### config.mk
export PLATFORM = asap7
export DESIGN_NAME = mem_port_arbiter
export DESIGN_NICKNAME = d
export VERILOG_FILES = /design/src/rtl/mem_arb_pkg.sv /design/src/rtl/arb_starve_counter.sv /design/src/rtl/mem_port_arbiter.sv
export SDC_FILE = /design/constraint.sdc
export NUM_CORES = 1
export LEC_CHECK = 0
export CAP_MARGIN = 20
export CORE_ASPECT_RATIO = 0.8
export CORE_MARGIN = 1
export CORE_UTILIZATION = 63
export CORNER = BC
export DETAILED_ROUTE_END_ITERATION = 12
export DONT_BUFFER_PORTS = 1
export HOLD_SLACK_MARGIN = 3.0
export PLACE_DENSITY_LB_ADDON = 0.3
export SLEW_MARGIN = 20
export SYNTH_ARGS = -nofsm -noshare
export SYNTH_HDL_FRONTEND = slang
export SYNTH_SLANG_ARGS = --single-unit
export TNS_END_PERCENT = 20
### constraint.sdc
# times in ps, capacitances in fF
create_clock -name clk -period 266 [get_ports clk]
set_clock_uncertainty 20 [all_clocks]
set_input_delay 13.3 -clock clk [delete_from_list [all_inputs] [get_ports clk]]
set_output_delay 13.3 -clock clk [all_outputs]
set_load 2 [all_outputs]
### src/rtl/mem_arb_pkg.sv
// Shared types and default sizing for the unified-memory port arbiter.
// Imported by the arbiter top and its starvation counter.
package mem_arb_pkg;

  localparam int ADDR_WIDTH_D   = 32;
  localparam int DATA_WIDTH_D   = 32;
  localparam int MEM_LATENCY_D  = 1;
  localparam int STARVE_LIMIT_D = 4;

  typedef enum logic [1:0] {
    IDLE,
    ACCESS,
    DONE
  } state_t;

  typedef enum logic {
    OWN_CPU,
    OWN_LDR
  } owner_t;

endpackage

### src/rtl/arb_starve_counter.sv
// Saturating count of CPU grants taken while the loader waits.
// at_limit hands the next grant to the loader.
module arb_starve_counter #(
  parameter int LIMIT = 4
) (
  input  logic clk,
  input  logic reset,
  input  logic inc,
  input  logic clr,
  output logic at_limit
);

  localparam int CW = $clog2(LIMIT + 1);

  logic [CW-1:0] cnt;

  assign at_limit = (cnt == CW'(LIMIT));

  always_ff @(posedge clk or negedge reset) begin
    if (!reset) begin
      cnt <= '0;
    end else if (clr) begin
      cnt <= '0;
    end else if (inc && !at_limit) begin
      cnt <= cnt + 1'b1;
    end
  end

endmodule

### src/rtl/mem_port_arbiter.sv
// Arbitrates the unified memory between CPU datapath and program loader.
// Each access: one IDLE decision, MEM_LATENCY ACCESS cycles, one DONE ack.
module mem_port_arbiter
  import mem_arb_pkg::*;
#(
  parameter int ADDR_WIDTH   = ADDR_WIDTH_D,
  parameter int DATA_WIDTH   = DATA_WIDTH_D,
  parameter int MEM_LATENCY  = MEM_LATENCY_D,
  parameter int STARVE_LIMIT = STARVE_LIMIT_D
) (
  input  logic                  clk,
  input  logic                  reset,
  input  logic                  cpu_req,
  input  logic                  cpu_we,
  input  logic [ADDR_WIDTH-1:0] cpu_addr,
  input  logic [DATA_WIDTH-1:0] cpu_wdata,
  output logic [DATA_WIDTH-1:0] cpu_rdata,
  output logic                  cpu_ack,
  output logic                  cpu_stall,
  input  logic                  ldr_req,
  input  logic                  ldr_we,
  input  logic [ADDR_WIDTH-1:0] ldr_addr,
  input  logic [DATA_WIDTH-1:0] ldr_wdata,
  output logic [DATA_WIDTH-1:0] ldr_rdata,
  output logic                  ldr_ack,
  output logic [ADDR_WIDTH-1:0] mem_addr,
  output logic [DATA_WIDTH-1:0] mem_wdata,
  output logic                  mem_we,
  input  logic [DATA_WIDTH-1:0] mem_rdata,
  output logic                  busy
);

  localparam int LW = (MEM_LATENCY > 1) ? $clog2(MEM_LATENCY) : 1;

  state_t         state;
  owner_t         owner;
  logic           lat_we;
  logic [LW-1:0]  lat_cnt;
  logic           at_limit;
  logic           ldr_wins;
  logic           grant;
  logic           inc;
  logic           clr;

  assign ldr_wins  = ldr_req & (~cpu_req | at_limit);
  assign grant     = (state == IDLE) & (cpu_req | ldr_req);
  assign inc       = grant & ~ldr_wins & ldr_req;
  assign clr       = (state == IDLE) & (~ldr_req | ldr_wins);
  assign busy      = (state != IDLE);
  assign cpu_stall = cpu_req & ~cpu_ack;

  arb_starve_counter #(
    .LIMIT(STARVE_LIMIT)
  ) u_starve (
    .clk      (clk),
    .reset    (reset),
    .inc      (inc),
    .clr      (clr),
    .at_limit (at_limit)
  );

  // mem_addr/mem_wdata double as the latched request and hold between accesses
  always_ff @(posedge clk or negedge reset) begin
    if (!reset) begin
      state     <= IDLE;
      owner     <= OWN_CPU;
      lat_we    <= 1'b0;
      lat_cnt   <= '0;
      mem_addr  <= '0;
      mem_wdata <= '0;
      mem_we    <= 1'b0;
      cpu_ack   <= 1'b0;
      ldr_ack   <= 1'b0;
      cpu_rdata <= '0;
      ldr_rdata <= '0;
    end else begin
      mem_we  <= 1'b0;
      cpu_ack <= 1'b0;
      ldr_ack <= 1'b0;
      unique case (state)
        IDLE: begin
          if (grant) begin
            owner     <= ldr_wins ? OWN_LDR : OWN_CPU;
            lat_we    <= ldr_wins ? ldr_we : cpu_we;
            mem_we    <= ldr_wins ? ldr_we : cpu_we;
            mem_addr  <= ldr_wins ? ldr_addr : cpu_addr;
            mem_wdata <= ldr_wins ? ldr_wdata : cpu_wdata;
            lat_cnt   <= LW'(MEM_LATENCY - 1);
            state     <= ACCESS;
          end
        end
        ACCESS: begin
          if (lat_cnt == '0) begin
            if (!lat_we && owner == OWN_CPU) cpu_rdata <= mem_rdata;
            if (!lat_we && owner == OWN_LDR) ldr_rdata <= mem_rdata;
            cpu_ack <= (owner == OWN_CPU);
            ldr_ack <= (owner == OWN_LDR);
            state   <= DONE;
          end else begin
            lat_cnt <= lat_cnt - 1'b1;
          end
        end
        DONE: begin
          state <= IDLE;
        end
        default: begin
          state <= IDLE;
        end
      endcase
    end
  end

endmodule

### asap7_excerpts/config.mk
# From asap7/config.mk (excerpt)
# The design's config.mk overrides what is set with ?=.
export DONT_USE_CELLS          = *x1p*_ASAP7* *xp*_ASAP7*
export DONT_USE_CELLS          += SDF* ICG*
export PLACE_DENSITY ?= 0.60
export MIN_ROUTING_LAYER       ?= M2
export MIN_CLK_ROUTING_LAYER   ?= M4
export MAX_ROUTING_LAYER       ?= M7
### asap7_excerpts/tech.lef
# From asap7/lef/asap7_tech_1x_201209.lef (excerpt)
LAYER M2
  TYPE ROUTING ;
  DIRECTION HORIZONTAL ;
  WIDTH 0.018 ;
  PITCH 0.045 0.036 ;
END M2
LAYER M3
  TYPE ROUTING ;
  DIRECTION VERTICAL ;
  PITCH 0.036 ;
  WIDTH 0.018 ;
END M3
LAYER M4
  TYPE ROUTING ;
  DIRECTION HORIZONTAL ;
  PITCH 0.048 ;
  WIDTH 0.024 ;
END M4
LAYER M5
  TYPE ROUTING ;
  DIRECTION VERTICAL ;
  PITCH 0.048 ;
  WIDTH 0.024 ;
END M5
LAYER M6
  TYPE ROUTING ;
  DIRECTION HORIZONTAL ;
  PITCH 0.064 ;
  WIDTH 0.032 ;
END M6
LAYER M7
  TYPE ROUTING ;
  DIRECTION VERTICAL ;
  PITCH 0.064 ;
  WIDTH 0.032 ;
  TYPE ROUTING ;
  DIRECTION VERTICAL ;
END M7
# From asap7/lef/asap7sc7p5t_28_R_1x_220121a.lef (excerpt)
SITE asap7sc7p5t
  CLASS CORE ;
  SIZE 0.054 BY 0.270 ;
END asap7sc7p5t
### asap7_excerpts/setRC.tcl
# From asap7/setRC.tcl (excerpt)
# kohm/um and fF/um, for estimates until the routed wires are extracted.
set_layer_rc -layer M2 -resistance 4.62311E-02 -capacitance 1.84542E-01
set_layer_rc -layer M3 -resistance 3.63251E-02 -capacitance 1.53955E-01
set_layer_rc -layer M4 -resistance 2.03083E-02 -capacitance 1.89434E-01
set_layer_rc -layer M5 -resistance 1.93005E-02 -capacitance 1.71593E-01
set_layer_rc -layer M6 -resistance 1.18619E-02 -capacitance 1.76146E-01
set_layer_rc -layer M7 -resistance 1.25311E-02 -capacitance 1.47030E-01
set_wire_rc -signal -resistance 3.23151E-02 -capacitance 1.73323E-01
set_wire_rc -clock -resistance 5.13971E-02 -capacitance 1.44549E-01
### asap7_excerpts/cells.lib
/* An excerpt, not the whole library; the values are those that the flow read. Cells: for some kinds
   of gate, the type with the most total area after synthesis (run 1). Some cells of the worst setup
   path after synthesis (run 1) are included. Some of that path's arcs have their delay table, in
   full. The other tables are samples, cut to their first index points. All files have the units and
   conditions of the first. Everything else is left out. */
/* asap7/lib/NLDM/asap7sc7p5t_AO_RVT_FF_nldm_211120.lib.gz */
library (asap7sc7p5t_AO_RVT_FF_nldm_211120) {
  delay_model : table_lookup;
  capacitive_load_unit (1,ff);
  leakage_power_unit : "1pW";
  time_unit : "1ps";
  voltage_unit : "1V";
  input_threshold_pct_fall : 50;
  input_threshold_pct_rise : 50;
  nom_temperature : 0;
  nom_voltage : 0.77;
  output_threshold_pct_fall : 50;
  output_threshold_pct_rise : 50;
  slew_lower_threshold_pct_fall : 10;
  slew_lower_threshold_pct_rise : 10;
  slew_upper_threshold_pct_fall : 90;
  slew_upper_threshold_pct_rise : 90;
  operating_conditions (PVT_0P77V_0C) {
    process : 1;
    temperature : 0;
    voltage : 0.77;
  }
  cell (AO21x1_ASAP7_75t_R) {
    area : 0.08748;
    leakage_power () {
      value : 82.0151;
    }
    pin (Y) {
      direction : output;
      function : "(A1 * A2) + (B)";
    }
    pin (A1) {
      direction : input;
      capacitance : 0.620008;
      rise_capacitance : 0.620008;
      fall_capacitance : 0.611597;
    }
    pin (A2) {
      direction : input;
      capacitance : 0.634173;
      rise_capacitance : 0.634173;
      fall_capacitance : 0.634001;
    }
    pin (B) {
      direction : input;
      capacitance : 0.634463;
      rise_capacitance : 0.626818;
      fall_capacitance : 0.634463;
    }
  }
}
/* asap7/lib/NLDM/asap7sc7p5t_INVBUF_RVT_FF_nldm_220122.lib.gz */
library (asap7sc7p5t_INVBUF_RVT_FF_nldm_211120) {
  lu_table_template (delay_template_7x7_x1) {
    variable_1 : input_net_transition;
    variable_2 : total_output_net_capacitance;
  }
  cell (BUFx6f_ASAP7_75t_R) {
    area : 0.1458;
    pin (Y) {
      direction : output;
      function : "A";
      timing () {
        related_pin : "A";
        timing_sense : positive_unate;
        timing_type : combinational;
        cell_fall (delay_template_7x7_x1) {
          index_1 ("5, 10, 20, 40, 80, 160, 320");
          index_2 ("2.88, 5.76, 11.52, 23.04, 46.08, 92.16, 184.32");
          values ( \
            "11.6621, 13.293, 16.0337, 20.8956, 30.1405, 48.369, 84.7359", \
            "13.3651, 14.9841, 17.745, 22.5971, 31.841, 50.0699, 86.4332", \
            "16.4406, 18.0847, 20.795, 25.6444, 34.9128, 53.1437, 89.5148", \
            "20.8547, 22.59, 25.426, 30.38, 39.6808, 57.9089, 94.2168", \
            "27.0463, 28.9333, 31.9833, 37.1106, 46.4456, 64.7215, 101.006", \
            "35.7222, 37.8226, 41.1084, 46.4533, 55.8543, 74.0139, 110.301", \
            "48.2373, 50.5824, 54.2681, 60.1279, 69.7688, 87.9994, 124.265" \
          );
        }
      }
    }
    pin (A) {
      direction : input;
      capacitance : 1.33316;
      rise_capacitance : 1.33316;
      fall_capacitance : 1.32962;
    }
  }
  cell (INVx1_ASAP7_75t_R) {
    area : 0.04374;
    leakage_power () {
      value : 32.6162;
    }
    pin (Y) {
      direction : output;
      function : "!A";
    }
    pin (A) {
      direction : input;
      capacitance : 0.683716;
      rise_capacitance : 0.683678;
      fall_capacitance : 0.683716;
    }
  }
}
/* asap7/lib/NLDM/asap7sc7p5t_OA_RVT_FF_nldm_211120.lib.gz */
library (asap7sc7p5t_OA_RVT_FF_nldm_211120) {
  cell (OA22x2_ASAP7_75t_R) {
    area : 0.1458;
    leakage_power () {
      value : 128.565;
    }
    pin (Y) {
      direction : output;
      function : "(A1 * B1) + (A1 * B2) + (A2 * B1) + (A2 * B2)";
    }
    pin (A1) {
      direction : input;
      capacitance : 0.610814;
      rise_capacitance : 0.603169;
      fall_capacitance : 0.610814;
    }
    pin (A2) {
      direction : input;
      capacitance : 0.649591;
      rise_capacitance : 0.649288;
      fall_capacitance : 0.649591;
    }
    pin (B1) {
      direction : input;
      capacitance : 0.563203;
      rise_capacitance : 0.563203;
      fall_capacitance : 0.562858;
    }
    pin (B2) {
      direction : input;
      capacitance : 0.618206;
      rise_capacitance : 0.618206;
      fall_capacitance : 0.611621;
    }
  }
}
/* asap7/lib/NLDM/asap7sc7p5t_SIMPLE_RVT_FF_nldm_211120.lib.gz */
library (asap7sc7p5t_SIMPLE_RVT_FF_nldm_250407) {
  cell (NOR2x1_ASAP7_75t_R) {
    area : 0.08748;
    cell_leakage_power : 45.8729;
    leakage_power () {
      value : 45.8729;
    }
    pin (Y) {
      direction : output;
      function : "(!A * !B)";
    }
    pin (A) {
      direction : input;
      capacitance : 1.08944;
      rise_capacitance : 1.05275;
      fall_capacitance : 1.08944;
    }
    pin (B) {
      direction : input;
      capacitance : 1.10419;
      rise_capacitance : 1.10419;
      fall_capacitance : 1.10223;
    }
  }
}
/* asap7/lib/NLDM/asap7sc7p5t_SEQ_RVT_FF_nldm_220123.lib */
library (asap7sc7p5t_SEQ_RVT_FF_nldm_220123) {
  lu_table_template (delay_template_7x7) {
    variable_1 : input_net_transition;
    variable_2 : total_output_net_capacitance;
  }
  power_lut_template (passive_power_template_7x1) {
    variable_1 : input_transition_time;
  }
  cell (DFFASRHQNx1_ASAP7_75t_R) {
    area : 0.37908;
    leakage_power () {
      value : 190.671;
    }
    pin (QN) {
      direction : output;
      function : "IQN";
      timing () {
        related_pin : "CLK";
        timing_sense : non_unate;
        timing_type : rising_edge;
        cell_fall (delay_template_7x7) {
          index_1 ("5, 10, 20, 40, 80, 160, 320");
          index_2 ("0.72, 1.44, 2.88, 5.76, 11.52, 23.04, 46.08");
          values ( \
            "36.5224, 40.4407, 46.7566, 56.3899, 71.9257, 99.6584, 153.253", \
            "38.0546, 41.9779, 48.2945, 57.9249, 73.4601, 101.169, 154.744", \
            "40.8568, 44.7739, 51.0991, 60.73, 76.2625, 103.966, 157.508", \
            "45.0069, 48.9207, 55.2367, 64.8754, 80.4174, 108.155, 161.747", \
            "50.5199, 54.4289, 60.7485, 70.3828, 85.9414, 113.695, 167.257", \
            "57.7569, 61.6462, 67.9493, 77.5765, 93.1119, 120.851, 174.49", \
            "66.8251, 70.6945, 76.9778, 86.5942, 102.135, 129.85, 183.41" \
          );
        }
      }
    }
    pin (CLK) {
      direction : input;
      capacitance : 0.503152;
      rise_capacitance : 0.503152;
      fall_capacitance : 0.502958;
      internal_power () {
        when : "(!D * !RESETN * !SETN * !QN)";
        rise_power (passive_power_template_7x1) {
          index_1 ("5, 10, 20");
          values ( \
            "0.3345, 0.32966, 0.324972" \
          );
        }
      }
    }
    pin (D) {
      direction : input;
      capacitance : 0.623429;
      rise_capacitance : 0.623429;
      fall_capacitance : 0.620511;
    }
    pin (RESETN) {
      direction : input;
      capacitance : 0.802909;
      rise_capacitance : 0.802909;
      fall_capacitance : 0.800303;
    }
    pin (SETN) {
      direction : input;
      capacitance : 1.16446;
      rise_capacitance : 1.16211;
      fall_capacitance : 1.16446;
    }
    ff (IQN,IQNN) {
      clear : "!SETN";
      clocked_on : "CLK";
      next_state : "!D";
      preset : "!RESETN";
    }
  }
}
After elaboration in Yosys (flattened, before gate mapping)
Cells that the tools add are included.

storage, ports and cells
  flip-flop bits (word level) = 139
  output and inout port bits = 133
  logic and storage cells = 65

operators by class
  add/sub/neg operators = 2
  eq/ne operators = 4
  mux-type cells = 18
  bitwise gates (word level) = 15
  reductions and logical operators = 14

operators with widths
  cell                                                  count
  two-way mux 32 bit                                    2
  two-way mux 1 bit                                     10
  AND 1 bit                                             6
  two-way mux 3 bit                                     2
  inverter 1 bit                                        6
  AND reduction 2 bit                                   3
  AND reduction 3 bit                                   2
  nonzero test 2 bit                                    3
  two-way mux 2 bit                                     2
  inequality test 2 bit (second input constant)         2
  one-hot mux 2 bit (2 select lines)                    1
  adder 3 x 1 -> 3 bit (second input constant)          1
  equality test 3 bit (second input constant)           1
  logical AND 1 bit                                     3
  OR 1 bit                                              3
  equality test 2 x 1 -> 1 bit (second input constant)  1
  logical NOT 1 bit                                     2
  logical NOT 2 bit                                     1
  one-hot mux 1 bit (2 select lines)                    1
  subtractor 1 bit (second input constant)              1

Depth between registers and ports, before layout
Gate-level depths: netlist (run 1).

  depth in word-level cells = 9
  gate-level depth with buffers = 7

Cells and area by module
From an unflattened synthesis (run 1), not the netlist that was laid out.

unflattened totals
  cells, all modules = 676
  area total of the unflattened synthesis = 97.948 um2

modules (own cells, without submodules)
  module              times used  cells an instance  area an instance (um2)  sequential area each (um2)
  mem_port_arbiter    1           657                95.557                  51.176
  arb_starve_counter  1           19                 2.391                   1.137

Worst setup path before layout (run 1)
Ideal clock, no wire load.

  path kind = flip-flop to flip-flop
  from = reg u_starve.cnt[0]
  to = reg mem_addr[0]
  setup time = 14.7 ps
  data arrival time = 168.9 ps
  required time = 231.3 ps
  path slack = 62.5 ps
  stages on the path, launching flop included = 8
  clock period less this slack = 203.5 ps
  cells stage by stage = DFFASRHQNx1 AND2x2 AO32x1 BUFx3 BUFx6f BUFx3 NOR2x1 OA22x2

on the way
  word-level cells in the longest chain between the ends = 4

RTL lines
  what                      RTL line                  source
  start: declaration        arb_starve_counter.sv:15  logic [CW-1:0] cnt;
  start signal: assignment  arb_starve_counter.sv:25  cnt <= cnt + 1'b1;
  equality test 3 bit       arb_starve_counter.sv:17  assign at_limit = (cnt == CW'(LIMIT));
  OR 1 bit                  mem_port_arbiter.sv:45    assign ldr_wins = ldr_req & (~cpu_req | at_limit);
  AND 1 bit                 mem_port_arbiter.sv:45
  two-way mux 32 bit        mem_port_arbiter.sv:86    mem_addr <= ldr_wins ? ldr_addr : cpu_addr;
  end signal: assignment    mem_port_arbiter.sv:86
  end: declaration          mem_port_arbiter.sv:26    output logic [ADDR_WIDTH-1:0] mem_addr,

No other way between the ends.
A chain may end at the register's enable or synchronous reset.

Final worst setup path (run 1)
  from = reg u_starve.cnt[0]
  to = reg lat_we

on the way
  word-level cells in the longest chain between the ends = 4

RTL lines
  what                    RTL line                  source
  equality test 3 bit     arb_starve_counter.sv:17
  OR 1 bit                mem_port_arbiter.sv:45
  AND 1 bit               mem_port_arbiter.sv:45
  two-way mux 1 bit       mem_port_arbiter.sv:84    lat_we <= ldr_wins ? ldr_we : cpu_we;
  end signal: assignment  mem_port_arbiter.sv:84
  end: declaration        mem_port_arbiter.sv:37    logic lat_we;

No other way between the ends.

Use of the excerpt's cells after synthesis (run 1)
instances and area
  library cell                   count  area (um2)
  DFFASRHQNx1                    138    52.313
  AO21x1                         133    11.635
  NOR2x1                         127    11.110
  OA22x2                         64     9.331
  INVx1                          205    8.967
  BUFx6f                         3      0.437
  types not in the excerpt (15)  65     5.613
  total                          735    99.406

Slew, load and delay along the worst setup path after synthesis (run 1)
Ideal clock, no wire load.

launch
  path kind = flip-flop to flip-flop
  launch clock arrival = 0.0 ps

arcs
  library cell  timing arc  edges         input transition (ps)  output load (fF)  cell delay (ps)  arrival at the output (ps)
  DFFASRHQNx1   CLK -> QN   rise -> fall  0.0                    3.11              46.0             46.0
  AND2x2        A -> Y      fall -> fall  28.0                   0.51              20.4             66.4
  AO32x1        A3 -> Y     fall -> fall  5.7                    0.69              21.9             88.3
  BUFx3         A -> Y      fall -> fall  8.6                    4.21              16.2             104.5
  BUFx6f        A -> Y      fall -> fall  10.3                   8.42              16.4             120.9
  BUFx3         A -> Y      fall -> fall  10.6                   11.02             22.7             143.6
  NOR2x1        B -> Y      fall -> rise  21.2                   0.56              8.6              152.2
  OA22x2        B1 -> Y     rise -> rise  11.3                   0.62              16.7             168.9

end of the path
  data arrival time = 168.9 ps
  required time = 231.3 ps
  path slack = 62.5 ps

==> results.ini, run 1 <==
[worst_hold_path]
hold_path.class = in -> reg
hold_path.startpoint = ldr_wdata[30]
hold_path_depth = 2
worstHoldEndpoint = mem_wdata[30]

[placed_design]
gp_congestion = 0.5853
placement.io_buffers = 0
dp_cells = 923
placement.setup.worst_slack_ps = 34.00
place_hpwl_um = 1564

[power_and_ir_drop]
total_leakage_power_nw = 64.22
totalPowerFinal_mw = 4.666
peak_ir_drop_on_the_vdd_network_mv = 16.13
power-per-cell-area_nw_per_um2 = 32830

[clock_tree]
worstSkewPairLatency_ps = 62
path_clk_slew_ps = 13
cts.sinks = 138
cts-buffers-inserted = 17
htreeDepth = 4
cts_tree = built
cts_root_buf = BUFx4_ASAP7_75t_R
clock_path_buffers = 2

[floorplan]
ios = 299
die-height_um = 13.24
die_w_um = 16.04
initial_core_util = 0.6421
die_area_sq_um = 212.3
floorplan.core_area_sq_um = 154.8
num_rows = 41

[timing]
post-route-worst-setup-slack_ps = 7.794
highest_attainable_clock_frequency_mhz = 3873
tightestPinTransition_ps = 279.7
rsz0062_at_grt = no
slew_headroom = 0.1259
maxSlewViolCount = 0
tns_ps = 0
layout_worst_path_cycle_share = 0.9707
fin_crit_ps = 258.2
report.final.hold_viol_count = 66
timing.hold.ws_ps = -52.53
setup_viol = 0

[route]
post_dr_vias_cell = 6.969
dr_total_vias = 9603
detail_route.wirelength_um = 3463
detailedRoute.firstIterationViolations = 351
number_of_remaining_drc_errors = 0
drt.antenna.violating_nets = 0
first_pass_iters = 4
avgRoutedWirePerCell_um = 2.513

[critical_path]
end_kind = flop
critical_path.startpoint = u_starve.cnt[0]
timing.rr.end = lat_we
timing.setup.critical_path_class = reg -> reg
worst-r2r-setup-slack_ps = 8
critical_path_peak_fanout = 26
setup.worst_path.start_class = flop
critical_path_arrival_ps = 285
crit_required_ps = 292
reg2regPathDepth = 6
reg2reg_from = u_starve.cnt[0]

[global_routing]
global_route_congestion_overflow_total = 0
grt_util_all_layers = 0.1471
grt_first_pass_wirelength_um = 3994
first_global_vias = 7530
grt_start_max_net_pins = 139

[synthesis]
synth_sequential_area_ratio = 0.5263
postSynthAreaPerCell_sq_um = 0.1352
synth_top_cells_by_area = DFFASRHQNx1_ASAP7_75t_R (53%), AO21x1_ASAP7_75t_R (12%), NOR2x1_ASAP7_75t_R (11%)
synthDominantCellAreaShare = 0.5263
syn_area_sq_um = 99.41
synth_cell_type_count = 21
synth-seq-cells = 138
synthesis.instances = 735
yosys.area.top_type = DFFASRHQNx1_ASAP7_75t_R
synthesis.yosys.warnings = 1

[cells_and_area]
finalNonFillerCells = 1378
multi_input_comb_area_sq_um = 34.53
finalCoreUtilization = 0.9181
area.growth.synth_to_final_pct = 42.99
antennaDiodeCount = 0
post_route_cells_drive_above_1_share = 0.4190
filler_cell_count = 400
final-seq-area_sq_um = 52.31
number_of_nets_in_the_final_layout = 1449

[status]
failed_checks = hold timing
status = finished, violations left

[flow_run]
max_cap_violations = 0

## Yosys cell counts (all sizes together)
cell type / number
AND2: 5
AND3: 4
AND4: 3
AO21: 133
AO32: 2
AOI21: 2
AOI22: 1
BUF: 43
DFFASRHQN: 138
INV: 205
NAND2: 2
NOR2: 127
OA21: 2
OA211: 1
OA22: 64
OAI21: 1
OR2: 1
TIEHI: 1
## cell usage in the layout, fill, tap and decap left out, types with 2 or more instances in the layout
| master | instances |
|---|---|
| INVx5_ASAP7_75t_R | 2 |
| INVx1_ASAP7_75t_R | 205 |
| AND4x2_ASAP7_75t_R | 2 |
| AND2x2_ASAP7_75t_R | 5 |
| INVx3_ASAP7_75t_R | 2 |
| OA21x2_ASAP7_75t_R | 2 |
| NAND2x1_ASAP7_75t_R | 2 |
| AO21x1_ASAP7_75t_R | 133 |
| BUFx3_ASAP7_75t_R | 4 |
| NOR2x1_ASAP7_75t_R | 127 |
| OA22x2_ASAP7_75t_R | 64 |
| TIEHIx1_ASAP7_75t_R | 138 |
| AOI21x1_ASAP7_75t_R | 2 |
| DFFASRHQNx1_ASAP7_75t_R | 138 |
| AND3x1_ASAP7_75t_R | 4 |
| BUFx12_ASAP7_75t_R | 3 |
| BUFx8_ASAP7_75t_R | 5 |
| INVx4_ASAP7_75t_R | 3 |
| BUFx10_ASAP7_75t_R | 16 |
| BUFx6f_ASAP7_75t_R | 8 |
| BUFx2_ASAP7_75t_R | 423 |
## metrics by stage
step,hold WS [ps],instance area (sq um)
2_1_floorplan,-23.60,105.4
4_1_cts,-52.78,125.4
3_5_place_dp,-16.60,105.7
6_report,-52.53,142.1
3_3_place_gp,-15.62,105.7
5_1_grt,-54.24,142.1
## critical path, stage by stage (launching register included)
cell	delay, ps
DFFASRHQNx1_ASAP7_75t_R	51
AND2x2_ASAP7_75t_R	22
AO32x2_ASAP7_75t_R	50
BUFx6f_ASAP7_75t_R	32
OR2x2_ASAP7_75t_R	24
BUFx2_ASAP7_75t_R	16
AOI22x1_ASAP7_75t_R	11
## worst max path at each step
stage                             end  slack [ps]  cells past startpoint
after CTS                      lat_we          20                      6
final                          lat_we           8                      6
after global placement         lat_we          39                      5
after global routing           lat_we           8                      6
after floorplan           mem_addr[0]          62                      7
after detailed placement       lat_we          34                      5
## area by class of cell
type,count,area share
Sequential cell,138,0.3680
Multi-Input combinational cell,348,0.2429
Timing Repair Buffer,435,0.2290
Inverter,205,0.06308
Tie cell,138,0.04247
Clock buffer,25,0.03334
Tap cell,82,0.01682
Clock inverter,7,0.004308
## cell families after synthesis
family,after synthesis,share of synthesized area
and+or+nand+nor,142,0.1254
DFF,138,0.5263
other,1,0.0004400
buffers and inverters,248,0.1264
AOI/OAI and AO/OA,206,0.2215
## layer usage
metal | part of all wire | global-route usage | vias to the layer above | routed length (um)
M4 | 0.21 | 0.09558 | 247 | 713
M2 | 0.23 | 0.2861 | 4724 | 808
M5 | 0.063 | 0.06582 | 4 | 219
M7 | 0 | 0 | - | 0
M3 | 0.50 | 0.2854 | 1417 | 1720
M6 | 0.00029 | 0 | 0 | 1
M1 | - | - | 3211 | -
## repair_timing
| item | in CTS | in global routing |
|---|---|---|
| hold buffers | 193 | 230 |
| setup buffers | 0 | 0 |
| hold endpoints to repair | 273 | 136 |
## where the power goes
| part | total [mW] | internal [mW] | switching [mW] | leakage (nW) |
|---|---|---|---|---|
| sequential | 1.60 | 1.36 | 0.246 | 16.1 |
| combinational | 2.22 | 1.05 | 1.18 | 43.2 |
| clock | 0.841 | 0.505 | 0.335 | 4.89 |
## state kept, by name, indices dropped and copies added (netlist names)
signal / count
u_starve.cnt: 3
mem_we: 1
cpu_rdata: 32
ldr_rdata: 32
ldr_ack: 1
mem_addr: 32
lat_we: 1
state: 2
owner: 1
mem_wdata: 32
cpu_ack: 1
Note: power is estimated with default switching activity, not from simulation.
==> run 2: changes to the inputs <==
PLACE_DENSITY = 0.87   (was unset)
PLACE_DENSITY_LB_ADDON = unset   (was 0.3)
RECOVER_POWER = 25   (was unset)
SYNTH_HIERARCHICAL = 1   (was unset)
SYNTH_MINIMUM_KEEP_SIZE = 0   (was unset)
==> results.ini, run 2 <==
[power_and_ir_drop]
peak_ir_drop_on_the_vdd_network_mv = 12.62
total_leakage_power_nw = 67.93
power-per-cell-area_nw_per_um2 = 33380

[placed_design]
placement.io_buffers = 0
detailed_place.area_sq_um = 104.3
gp_congestion = 0.5872
place_hpwl_um = 1599

[clock_tree]
cts_tree = built
cts.sinks = 138
worstSkewPairLatency_ps = 63
path_clk_slew_ps = 14
htreeDepth = 4
cts-buffers-inserted = 17
clock_path_buffers = 2
cts_root_buf = BUFx4_ASAP7_75t_R

[status]
failed_checks = hold timing, capacitance limit, slew limit
status = finished, violations left

[synthesis]
yosys.area.top_type = DFFASRHQNx1_ASAP7_75t_R
synth_top_cells_by_area = DFFASRHQNx1_ASAP7_75t_R (53%), OA22x2_ASAP7_75t_R (9.5%), OA21x2_ASAP7_75t_R (7.0%)
synthSimpleGateAreaFrac = 0.1316
synth_cell_type_count = 23
synth_compound_gate_area_share = 0.2306
synth_top_flop_cell = DFFASRHQNx1_ASAP7_75t_R
synthDominantCellAreaShare = 0.5341
asyncSetResetFlopFracSynth = 1.000
synth_sequential_area_ratio = 0.5341
syn_area_sq_um = 97.95
synth-xor-area-share = 0
post-synth-top-count-cell = INVx1_ASAP7_75t_R
synth-seq-cells = 138
synthesis.instances = 676
synth.top_cells.by_count = INVx1_ASAP7_75t_R (141), DFFASRHQNx1_ASAP7_75t_R (138), AND2x2_ASAP7_75t_R (68), AO21x1_ASAP7_75t_R (67), OA21x2_ASAP7_75t_R (67)
synthesis.yosys.warnings = 33
synth_comb_area_leader = compound AO/OA/AOI/OAI gates
post_synth_fa_ha_maj_area_fraction = 0
postSynthAreaPerCell_sq_um = 0.1449

[timing]
tns_ps = 0
rsz0062_at_grt = no
tightestPinTransition_ps = 528.3
layout_worst_path_cycle_share = 0.9505
slew_headroom = -0.6509
fin_crit_ps = 252.8
maxSlewViolCount = 139
highest_attainable_clock_frequency_mhz = 3955
report.final.hold_viol_count = 65
setup_viol = 0
timing.hold.ws_ps = -51.71

[worst_hold_path]
hold_path.class = in -> reg
hold_path_depth = 2
hold_path.startpoint = ldr_wdata[5]
worstHoldEndpoint = mem_wdata[5]

[cells_and_area]
layout.cells.most_common_list = BUFx2_ASAP7_75t_R (395), INVx1_ASAP7_75t_R (141), DFFASRHQNx1_ASAP7_75t_R (138), TIEHIx1_ASAP7_75t_R (138), AND2x2_ASAP7_75t_R (68)
post-route-cell-area_sq_um = 138.7
mostFrequentLayoutCell = BUFx2_ASAP7_75t_R
antennaDiodeCount = 0
number_of_nets_in_the_final_layout = 1363
area.growth.synth_to_final_pct = 41.56
post_route_cells_drive_above_1_share = 0.5372

[floorplan]
die-height_um = 13.15
initial_core_util = 0.6376
num_rows = 41
ios = 299
floorplan.core_area_sq_um = 153.6
die_area_sq_um = 209.6
die_w_um = 15.94

[route]
detailedRoute.firstIterationViolations = 286
maxUsedRoutingLayer = M7
number_of_remaining_drc_errors = 0
m2_length_um = 794
first_pass_iters = 4
dr_total_vias = 9168
m4WireLength_um = 560
detail_route.wirelength_um = 3330
avgRoutedWirePerCell_um = 2.577
post_dr_vias_cell = 7.096
drt.antenna.violating_nets = 0
dr_wl_m3_um = 1695

[critical_path]
timing.setup.critical_path_class = reg -> reg
critical_path.startpoint = state[1]
reg2reg_from = state[1]
timing.rr.end = mem_addr[7]
crit_required_ps = 293
reg2regPathDepth = 6
critical_path_arrival_ps = 279
setup.worst_path.start_class = flop
critical_path_peak_fanout = 45
end_kind = flop
worst-r2r-setup-slack_ps = 13

[global_routing]
grt_util_all_layers = 0.1445
grt_first_pass_wirelength_um = 3832
first_global_vias = 7212
grt_start_max_net_pins = 139
global_route_congestion_overflow_total = 0

[flow_run]
max_cap_violations = 1

## run 2: changes by cell type in the layout (fill, tap and decap cells not counted), sizes merged, moves of 33 or more
cell and delta:
NOR2 -124, OA21 +65, AND2 +64, AO21 -64
NAND2 +63, INV -56, BUF -33
## run 2: metal layers
metal	GRT usage	vias to the layer above
M7	0	-
M6	0	2
M5	0.07634	2
M4	0.06022	277
M3	0.2894	1246
M2	0.2905	4603
M1	-	3038
## run 2: worst max path at each step
| stage | to | slack [ps] |
|---|---|---|
| 2_1_floorplan | mem_addr[0] | 58 |
| 3_3_place_gp | mem_wdata[18] | 47 |
| 3_5_place_dp | mem_wdata[18] | 42 |
| 4_1_cts | mem_wdata[13] | 38 |
| 5_1_grt | mem_wdata[16] | 14 |
| 6_report | mem_addr[7] | 13 |
## run 2: cell families after synthesis
kind of cell	Yosys count
AOI/OAI and AO/OA	203
buffers and inverters	187
and+or+nand+nor	146
DFF	138
other	2
## run 2: power by group
part | leakage, nW | internal [mW] | switching (mW)
sequential | 16.7 | 1.41 | 0.254
clock | 4.51 | 0.424 | 0.371
combinational | 46.7 | 1.08 | 1.09
total | 67.9 | 2.91 | 1.72
## run 2: layout make-up
class / count / area, sq um
tie: 138 / 6.036
timing repair buffer: 408 / 30.59
tap: 82 / 2.391
clock inverter: 13 / 1.691
multi-input combinational: 349 / 35.50
inverter: 145 / 6.415
fill: 409 / 14.97
clock buffer: 19 / 3.718
sequential: 138 / 52.31
## run 2: timing repair
| item | in CTS | in global routing |
|---|---|---|
| setup buffers | 0 | 0 |
| hold buffers | 180 | 216 |
| hold endpoints to repair | 273 | 137 |
| setup endpoints to repair | 0 | 0 |
## run 2: critical path: stages (launching register included)
cell	delay, ps
DFFASRHQNx1_ASAP7_75t_R	55
AND2x4_ASAP7_75t_R	19
INVx3_ASAP7_75t_R	8
AO21x2_ASAP7_75t_R	39
INVx2_ASAP7_75t_R	15
BUFx6f_ASAP7_75t_R	21
OA22x2_ASAP7_75t_R	29
## run 2: per-stage QoR
stage / hold WS [ps] / setup WS [ps] / total power, mW / instances / util
floorplan: -23.60 / 57.74 / 3.154 / 812 / -
global placement: -15.54 / 46.58 / 3.256 / 864 / 0.6792
detailed placement: -15.74 / 42.05 / 3.295 / 864 / 0.6792
CTS: -53.04 / 37.87 / 4.353 / 1076 / 0.8012
global route: -55.16 / 14.24 / 4.715 / 1292 / 0.9025
finish: -51.71 / 13.16 / 4.629 / 1292 / 0.9025
